<file path="config.mk">
export PLATFORM = asap7
export DESIGN_NAME = acs_array_flat
export DESIGN_NICKNAME = d
export VERILOG_FILES = /design/src/rtl/acs_array_if.sv /design/src/rtl/acs_array.sv /design/src/flat_wrapper.sv
export SDC_FILE = /design/constraint.sdc
export NUM_CORES = 1
export LEC_CHECK = 0
export ABC_CLOCK_PERIOD_IN_PS = 1810
export BUFFER_PORTS_ARGS = -buffer_cell BUFx2_ASAP7_75t_R
export CORE_MARGIN = 1.5
export CORE_UTILIZATION = 45
export CORNER = BC
export CTS_CLUSTER_DIAMETER = 5
export CTS_CLUSTER_SIZE = 16
export DETAILED_ROUTE_END_ITERATION = 8
export GPL_TIMING_DRIVEN = 0
export PLACE_DENSITY = 0.64
export SYNTH_ARGS = -nofsm -noshare
export SYNTH_HDL_FRONTEND = slang
export SYNTH_SLANG_ARGS = --single-unit
</file>
<file path="constraint.sdc">
# times in ps, capacitances in fF
create_clock -name clk -period 1810 [get_ports clk]
set_clock_uncertainty 5 [all_clocks]
set_input_delay 362 -clock clk [delete_from_list [all_inputs] [get_ports clk]]
set_output_delay 362 -clock clk [all_outputs]
set_load 2 [all_outputs]
</file>
<file path="src/rtl/acs_array_if.sv">
// Valid/ready bus between the branch-metric unit, the ACS array and the
// traceback unit; the master side produces branch metrics and consumes results.
interface acs_array_if #(
  parameter int K    = 3,
  parameter int BM_W = 2,
  parameter int PM_W = 8
) ();
  localparam int N_STATES = 1 << (K - 1);

  logic                       start_i;
  logic                       in_valid_i;
  logic                       in_ready_o;
  logic [4*BM_W-1:0]          bm_i;
  logic                       out_valid_o;
  logic                       out_ready_i;
  logic [N_STATES-1:0]        dec_o;
  logic [N_STATES*PM_W-1:0]   pm_o;
  logic [N_STATES-1:0]        pm_valid_o;
  logic [K-2:0]               best_state_o;

  modport master (
    output start_i, in_valid_i, bm_i, out_ready_i,
    input  in_ready_o, out_valid_o, dec_o, pm_o, pm_valid_o, best_state_o
  );

  modport slave (
    input  start_i, in_valid_i, bm_i, out_ready_i,
    output in_ready_o, out_valid_o, dec_o, pm_o, pm_valid_o, best_state_o
  );
endinterface

</file>
<file path="src/rtl/acs_array.sv">
// Add-compare-select array: one full trellis step per accepted beat, with
// saturating adds, min-normalised path metrics and survivor decisions.
module acs_array #(
  parameter int           K    = 3,
  parameter logic [K-1:0] G0   = 3'b111,
  parameter logic [K-1:0] G1   = 3'b101,
  parameter int           BM_W = 2,
  parameter int           PM_W = 8
) (
  input  logic        clk,
  input  logic        rst_n,
  acs_array_if.slave  bus
);
  localparam int N_STATES = 1 << (K - 1);
  localparam int S_W      = K - 1;

  logic                 out_valid_q;
  logic [N_STATES-1:0]  dec_q;
  logic [N_STATES-1:0]  valid_q;
  logic [S_W-1:0]       best_q;
  logic [PM_W-1:0]      pm_q [N_STATES];

  logic                 accept;
  logic [PM_W-1:0]      src_pm [N_STATES];
  logic [N_STATES-1:0]  src_valid;
  logic [PM_W-1:0]      cost0 [N_STATES];
  logic [PM_W-1:0]      cost1 [N_STATES];
  logic [PM_W-1:0]      cost [N_STATES];
  logic [PM_W-1:0]      norm [N_STATES];
  logic [N_STATES-1:0]  sel;
  logic [N_STATES-1:0]  new_valid;
  logic [PM_W-1:0]      min_cost;
  logic [S_W-1:0]       best;
  logic [N_STATES*PM_W-1:0] pm_flat;

  function automatic logic [PM_W-1:0] sat_add(input logic [PM_W-1:0] a,
                                              input logic [BM_W-1:0] b);
    logic [PM_W:0] sum;
    sum = {1'b0, a} + {{(PM_W + 1 - BM_W){1'b0}}, b};
    return sum[PM_W] ? {PM_W{1'b1}} : sum[PM_W-1:0];
  endfunction

  function automatic logic [1:0] symbol(input logic [K-1:0] r);
    return {^(r & G0), ^(r & G1)};
  endfunction

  assign accept         = bus.in_valid_i && bus.in_ready_o;
  assign bus.in_ready_o = !out_valid_q || bus.out_ready_i;

  // A frame start replaces the registered history with the all-zero origin.
  always_comb begin
    for (int s = 0; s < N_STATES; s++) begin
      src_pm[s] = bus.start_i ? '0 : pm_q[s];
    end
    src_valid = bus.start_i ? N_STATES'(1) : valid_q;
  end

  always_comb begin
    sel       = '0;
    new_valid = '0;
    for (int s = 0; s < N_STATES; s++) begin
      logic [S_W-1:0] p0;
      logic [S_W-1:0] p1;
      logic [1:0]     sym0;
      logic [1:0]     sym1;
      p0       = S_W'(s >> 1);
      p1       = p0 | S_W'(N_STATES / 2);
      sym0     = symbol({1'b0, S_W'(s)});
      sym1     = symbol({1'b1, S_W'(s)});
      cost0[s] = sat_add(src_pm[p0], bus.bm_i[sym0*BM_W +: BM_W]);
      cost1[s] = sat_add(src_pm[p1], bus.bm_i[sym1*BM_W +: BM_W]);
      cost[s]  = '0;
      case ({src_valid[p1], src_valid[p0]})
        2'b01: cost[s] = cost0[s];
        2'b10: begin
          sel[s]  = 1'b1;
          cost[s] = cost1[s];
        end
        2'b11: begin
          sel[s]  = cost0[s] > cost1[s];
          cost[s] = sel[s] ? cost1[s] : cost0[s];
        end
        default: cost[s] = '0;
      endcase
      new_valid[s] = src_valid[p0] | src_valid[p1];
    end
  end

  // Descending scan so the lowest-index zero metric wins as best state.
  always_comb begin
    min_cost = '1;
    best     = '0;
    for (int s = 0; s < N_STATES; s++) begin
      if (new_valid[s] && cost[s] < min_cost) min_cost = cost[s];
    end
    for (int s = 0; s < N_STATES; s++) begin
      norm[s] = new_valid[s] ? cost[s] - min_cost : '0;
    end
    for (int s = N_STATES - 1; s >= 0; s--) begin
      if (new_valid[s] && norm[s] == '0) best = S_W'(s);
    end
  end

  always_ff @(posedge clk or negedge rst_n) begin
    if (!rst_n) begin
      out_valid_q <= 1'b0;
      dec_q       <= '0;
      valid_q     <= N_STATES'(1);
      best_q      <= '0;
      for (int s = 0; s < N_STATES; s++) pm_q[s] <= '0;
    end else if (accept) begin
      out_valid_q <= 1'b1;
      dec_q       <= sel;
      valid_q     <= new_valid;
      best_q      <= best;
      for (int s = 0; s < N_STATES; s++) pm_q[s] <= norm[s];
    end else if (bus.out_ready_i) begin
      out_valid_q <= 1'b0;
    end
  end

  always_comb begin
    pm_flat = '0;
    for (int s = 0; s < N_STATES; s++) pm_flat[s*PM_W +: PM_W] = pm_q[s];
  end

  assign bus.out_valid_o  = out_valid_q;
  assign bus.dec_o        = dec_q;
  assign bus.pm_o         = pm_flat;
  assign bus.pm_valid_o   = valid_q;
  assign bus.best_state_o = best_q;
endmodule

</file>
<file path="src/flat_wrapper.sv">
// flat-port wrapper written by rule: the top's interface ports become plain ports
module acs_array_flat 
#(
  parameter int           K    = 3,
  parameter logic [K-1:0] G0   = 3'b111,
  parameter logic [K-1:0] G1   = 3'b101,
  parameter int           BM_W = 2,
  parameter int           PM_W = 8
)
  (clk, rst_n, bus_start_i, bus_in_valid_i, bus_bm_i, bus_out_ready_i, bus_in_ready_o, bus_out_valid_o, bus_dec_o, bus_pm_o, bus_pm_valid_o, bus_best_state_o);
  acs_array_if #(.K(K), .BM_W(BM_W), .PM_W(PM_W)) bus_i ();
  input  logic clk;
  input  logic rst_n;
  input wire logic [$bits(bus_i.start_i)-1:0] bus_start_i;
  input wire logic [$bits(bus_i.in_valid_i)-1:0] bus_in_valid_i;
  input wire logic [$bits(bus_i.bm_i)-1:0] bus_bm_i;
  input wire logic [$bits(bus_i.out_ready_i)-1:0] bus_out_ready_i;
  output wire logic [$bits(bus_i.in_ready_o)-1:0] bus_in_ready_o;
  output wire logic [$bits(bus_i.out_valid_o)-1:0] bus_out_valid_o;
  output wire logic [$bits(bus_i.dec_o)-1:0] bus_dec_o;
  output wire logic [$bits(bus_i.pm_o)-1:0] bus_pm_o;
  output wire logic [$bits(bus_i.pm_valid_o)-1:0] bus_pm_valid_o;
  output wire logic [$bits(bus_i.best_state_o)-1:0] bus_best_state_o;
  assign bus_i.start_i = bus_start_i;
  assign bus_i.in_valid_i = bus_in_valid_i;
  assign bus_i.bm_i = bus_bm_i;
  assign bus_i.out_ready_i = bus_out_ready_i;
  assign bus_in_ready_o = bus_i.in_ready_o;
  assign bus_out_valid_o = bus_i.out_valid_o;
  assign bus_dec_o = bus_i.dec_o;
  assign bus_pm_o = bus_i.pm_o;
  assign bus_pm_valid_o = bus_i.pm_valid_o;
  assign bus_best_state_o = bus_i.best_state_o;
  acs_array #(.K(K), .G0(G0), .G1(G1), .BM_W(BM_W), .PM_W(PM_W)) u_core (.clk(clk), .rst_n(rst_n), .bus(bus_i));
endmodule
</file>
Word level (Yosys, flattened, before mapping)
Index checks and enable logic that the tools add are counted.
Widths: inputs -> output; s select.

storage, ports and cells
  output and inout bits = 44
  bits in registers = 42
  word-level logic and storage cells = 91

operators by class
  equality and inequality tests = 6
  add/sub/neg operators = 12
  bitwise gates (word level) = 2
  order comparisons = 8
  reductions and logical operators = 16
  muxes and demuxes = 39

operators with widths
  kind                number
  $mux 8              24
  $pmux 8 s3          4
  $add 8x2->9         8
  $gt 8x8->1          4
  $logic_not 8->1     4
  $sub 8x8->8         4
  $lt 8x8->1          3
  $logic_and 1x1->1   9
  $eq 2x2->1 const B  4
  $lt 8x8->1 const B  1
  $mux 2              4
  $pmux 1 s2          4
  $eq 2x1->1 const B  2
  $mux 4              1
  $mux 1              2
  $or 1x1->1          2
  $reduce_bool 2->1   1
  $logic_not 1->1     1
  $logic_or 1x1->1    1

Longest topological paths before layout
  word-level depth = 26
  depth in mapped cells = 52
  depth with buffers taken out = 40

Worst setup path before layout
No wires, ideal clock.

  kind = input -> register
  start = in bus_start_i
  end = reg u_core.best_q[1], in the netlist u_core.bus.best_state_o[1]
  buffers on the path = 9
  data arrival time = 1,429.3 ps
  path slack = 370.0 ps
  library setup time = 5.7 ps
  data required time = 1,799.3 ps
  cell stages on the path = 47
  path through = BUFx3 > BUFx2 > BUFx3 > BUFx2 > BUFx2 > BUFx2 > NOR2x1 > FAx1 > OR2x2 > OR5x1 > OA31x2 > OA33x2 > OR3x1 > OA211x2 > AND2x2 > OR5x1 > AO221x1 > AOI22x1 > (+11 left out) > AO32x2 > AO21x1 > BUFx6f > BUFx2 > AOI21x1 > NAND2x1 > FAx1 > MAJx2 > MAJx2 > FAx1 > FAx1 > INVx1 > OR5x1 > AOI21x1 > AO21x1 > AND3x1 > INVx1 > AO32x1

on the way
  longest elaborated chain between the ends = 26
  elaborated cells between the ends (all ways) = 73

ends and longest elaborated chain
  what                    RTL line            source
  start: declaration      flat_wrapper.sv:14  input wire logic [$bits(bus_i.start_i)-1:0] bus_start_i;
  $mux 8                  acs_array.sv:53     src_pm[s] = bus.start_i ? '0 : pm_q[s];
  $add 8x2->9             acs_array.sv:39     sum = {1'b0, a} + {{(PM_W + 1 - BM_W){1'b0}}, b};
  $mux 8                  acs_array.sv:40     return sum[PM_W] ? {PM_W{1'b1}} : sum[PM_W-1:0];
  $gt 8x8->1              acs_array.sv:80     sel[s] = cost0[s] > cost1[s];
  $mux 8                  acs_array.sv:81     cost[s] = sel[s] ? cost1[s] : cost0[s];
  $pmux 8 s3              acs_array.sv:73     case ({src_valid[p1], src_valid[p0]})
  $lt 8x8->1              acs_array.sv:94     if (new_valid[s] && cost[s] < min_cost) min_cost = cost[s];
  $logic_and 1x1->1       acs_array.sv:94
  (+8 left out)           n/a
  $logic_and 1x1->1       acs_array.sv:94
  $mux 8                  acs_array.sv:94
  $sub 8x8->8             acs_array.sv:97     norm[s] = new_valid[s] ? cost[s] - min_cost : '0;
  $mux 8                  acs_array.sv:97
  $logic_not 8->1         acs_array.sv:100    if (new_valid[s] && norm[s] == '0) best = S_W'(s);
  $logic_and 1x1->1       acs_array.sv:100
  $mux 2 (3 in a row)     acs_array.sv:100
  $mux 2 (*)              acs_array.sv:100
  end signal: assignment  acs_array.sv:115    best_q <= best;
  end: declaration        acs_array.sv:20     logic [S_W-1:0] best_q;

Every way passes the cells marked *; elsewhere a longest branch is shown, timed or not.
A chain may end at the register's enable or synchronous reset.

Worst setup path after layout
Ends and elaborated chain as after synthesis.

==> results.yml <==
run_status:
  status: "finished clean"
logic_synthesis:
  syn_avg_cell_area_um2: 0.1158
  synth-async-reset-ratio_pct: 100.0
  synth_top_cell_area_share_pct: 13.80
  yosysTopAreaCell: "DFFASRHQNx1"
  synth_cell_types: 48
  synth_cells: 996
  synth.most_common_cell: "INVx1"
  synthTopCellsByCount: "INVx1 (97), OA21x2 (81), AO21x1 (71)"
  ys_top_cells_by_area: "DFFASRHQNx1 (14%), XNOR2x2 (7.5%), OA21x2 (7.2%), AO21x1 (5.4%), NAND2x1 (5.2%)"
  synth-main-ff-cell: "DFFASRHQNx1"
  ys_seq_elements: 42
  synth_area_um2: 115.4
  ys_warn_count: 1
  yosysSeqAreaShare_pct: 13.80
cts:
  clk_pin_slew_ps: 22
  cts-htree-levels: 2
  insertion_delay_ps: 45
  cts_tree: "built"
  cts-resized-gates: 0
  cts.sinks: 42
  clock-root-buffer: "BUFx4"
  ctsHoldBuffers: 0
  cts.path.max_buffers: 2
  post-cts-setup-buffers: 0
  cts_made_buffers: 5
drt:
  vias_per_cell: 8.247
  vias: 10020
  drc: 0
  m4_wirelength_um: 404
  wl_m3_um: 1458
  routed_wirelength_um: 3217
  dr.first_iter.drc_count: 235
  m2_length_um: 1308
  firstDrtPassIters: 4
  wl_per_cell_um: 2.648
  ant_nets: 0
  dr.max_layer_used: "M5"
grt:
  grt_start_max_net_pins: 43
  grt_pass1_wl_um: 4782
  gr-usage-all-layers_pct: 10.32
  grt-ovfl-total: 0
  grt_pass1_vias: 8460
setup_path:
  r2r_start: "u_core.bus.pm_o[16]"
  crit_path_frequent_cell: "BUFx2"
  cp-start-kind: "input pin"
  cp_slowest_cell: "FAx1"
  rr_endpoint: "u_core.bus.best_state_o[1]"
  crit_path_end_kind: "register"
  worst-setup-path-type: "in2reg"
  r2r_slack_ps: 732
  critPathMaxFanout: 10
  rr_worst_depth: 43
  cp.required_ps: 1846
  slowest_delay_ps: 90
  critical_path_arrival_ps: 1596
job:
  maxCapViolCount: 0
timing:
  max_freq_mhz: 640.9
  setup_violations: 0
  rsz0062_at_grt: "no"
  tns_ps: 0
  fin_crit_ps: 1560
  period_share_pct: 86.21
  worst_pin_slew_ps: 172.2
  maxSlewHeadroom_pct: 46.19
  slew_viol_final: 0
  hold_viol: 0
cells_and_area:
  fin_util_pct: 50.06
  fin_nets: 1127
  drive_gt1_share_pct: 42.04
  nFillCells: 1408
  fin_area_um2: 125.3
  synthToLayoutAreaGrowth_pct: 8.593
  n_antenna_cell: 0
worst_hold_path:
  hold_depth: 1
  min_to: "u_core.bus.pm_o[1]"
  hold_start: "u_core.bus.pm_o[1]"
  hold_class: "reg2reg"
placed_design:
  io_buffers: 54
  gp_congestion: 0.6154
  placed_area_um2: 124.5
  hpwl_um: 2635
die:
  ios: 57
  coreArea_um2: 250.3
  rows: 58
  fp.dieH_um: 19.01
  initial_utilization_pct: 46.10
  dieWidth_um: 19.01
  die_area_um2: 361.5
==> cells in the final DEF, fill, tap and decap left out, drive strengths merged <==
cell type and count:
MAJ 38, XOR2 12, AOI22 6, AO211 4, INV 103, BUF 119, FA 16, OA31 10
AO31 2, AOI211 8, AOI21 19, OA222 3, OR3 53, OR2 38, DFFASRHQN 42, NAND3 4
OA221 1, OA21 81, AO222 1, OAI22 7, OA211 18, NOR3 13, NAND2 68, OA22 5
OR5 10, OAI21 49, OA33 1, AND4 5, XNOR2 54, AO221 7, AO21 72, NOR2 44
AND5 1, TIEHI 42, OR4 13, AO32 22, AO22 24, AND2 63, AND3 21
==> flip-flops by register name, indices dropped and copies added, names as in the netlist <==
name                     cells
u_core.bus.best_state_o      2
u_core.bus.pm_o             32
u_core.bus.out_valid_o       1
u_core.bus.dec_o             4
u_core.bus.pm_valid_o        3
==> area by class of cell <==
cell class | count | area [um^2] | share of cell area (%)
Multi-Input combinational cell | 793 | 90.06 | 71.88
Sequential cell | 42 | 15.92 | 12.71
Buffer | 60 | 4.913 | 3.921
Inverter | 100 | 4.447 | 3.549
Timing Repair Buffer | 54 | 3.937 | 3.142
Tap cell | 116 | 3.383 | 2.700
Tie cell | 42 | 1.837 | 1.466
Clock buffer | 5 | 0.5103 | 0.4073
Clock inverter | 3 | 0.2916 | 0.2327
==> per-layer routing <==
layer | vias up | GRT usage [%]
M7 | - | 0
M6 | 0 | 0
M5 | 0 | 1.340
M4 | 40 | 2.295
M3 | 728 | 19.54
M2 | 5598 | 27.03
M1 | 3654 | -
==> cells by family (layout without fill, tap and decap cells) <==
kind of cell             count (synthesis)  in the layout  synth area share (%)
flip-flops                              42             42                 13.80
adder cells (fa/ha/maj)                 54             54                 7.152
AND/OR/NAND/NOR                        333            333                 26.99
AO/OA/AOI/OAI                          340            340                 34.74
XOR/XNOR                                66             66                 9.174
buffers and inverters                  160            222                 8.112
other                                    1             42               0.03791
==> critical path, delay by kind of cell <==
kind | cells | cell delay (ps)
fa+ha+maj | 6 | 228
simple gates | 11 | 274
buf+inv | 12 | 287
xor+xnor | 2 | 56
compound gates | 17 | 360
==> through the flow <==
| step | hold WS [ps] | cells | setup slack (ps) |
|---|---|---|---|
| floorplan | 36.36 | 1037 | 370.0 |
| global placement | 39.88 | 1207 | 220.8 |
| detailed placement | 40.24 | 1207 | 220.2 |
| CTS | 40.28 | 1215 | 264.6 |
| global route | 41.97 | 1215 | 220.1 |
| finish | 41.22 | 1215 | 249.7 |
==> worst max-delay path by stage <==
stage	start	cells after the start	end	slack (ps)
global route	bus_start_i	46	u_core.bus.best_state_o[0]	220
floorplan	bus_start_i	47	u_core.bus.best_state_o[1]	370
global placement	bus_start_i	46	u_core.bus.best_state_o[0]	221
CTS	bus_start_i	46	u_core.bus.best_state_o[0]	265
detailed placement	bus_start_i	46	u_core.bus.best_state_o[0]	220
finish	bus_start_i	48	u_core.bus.best_state_o[1]	250
Power is not shown: default switching activity piles up to over one toggle a cycle in this logic, so the estimate is an artifact.
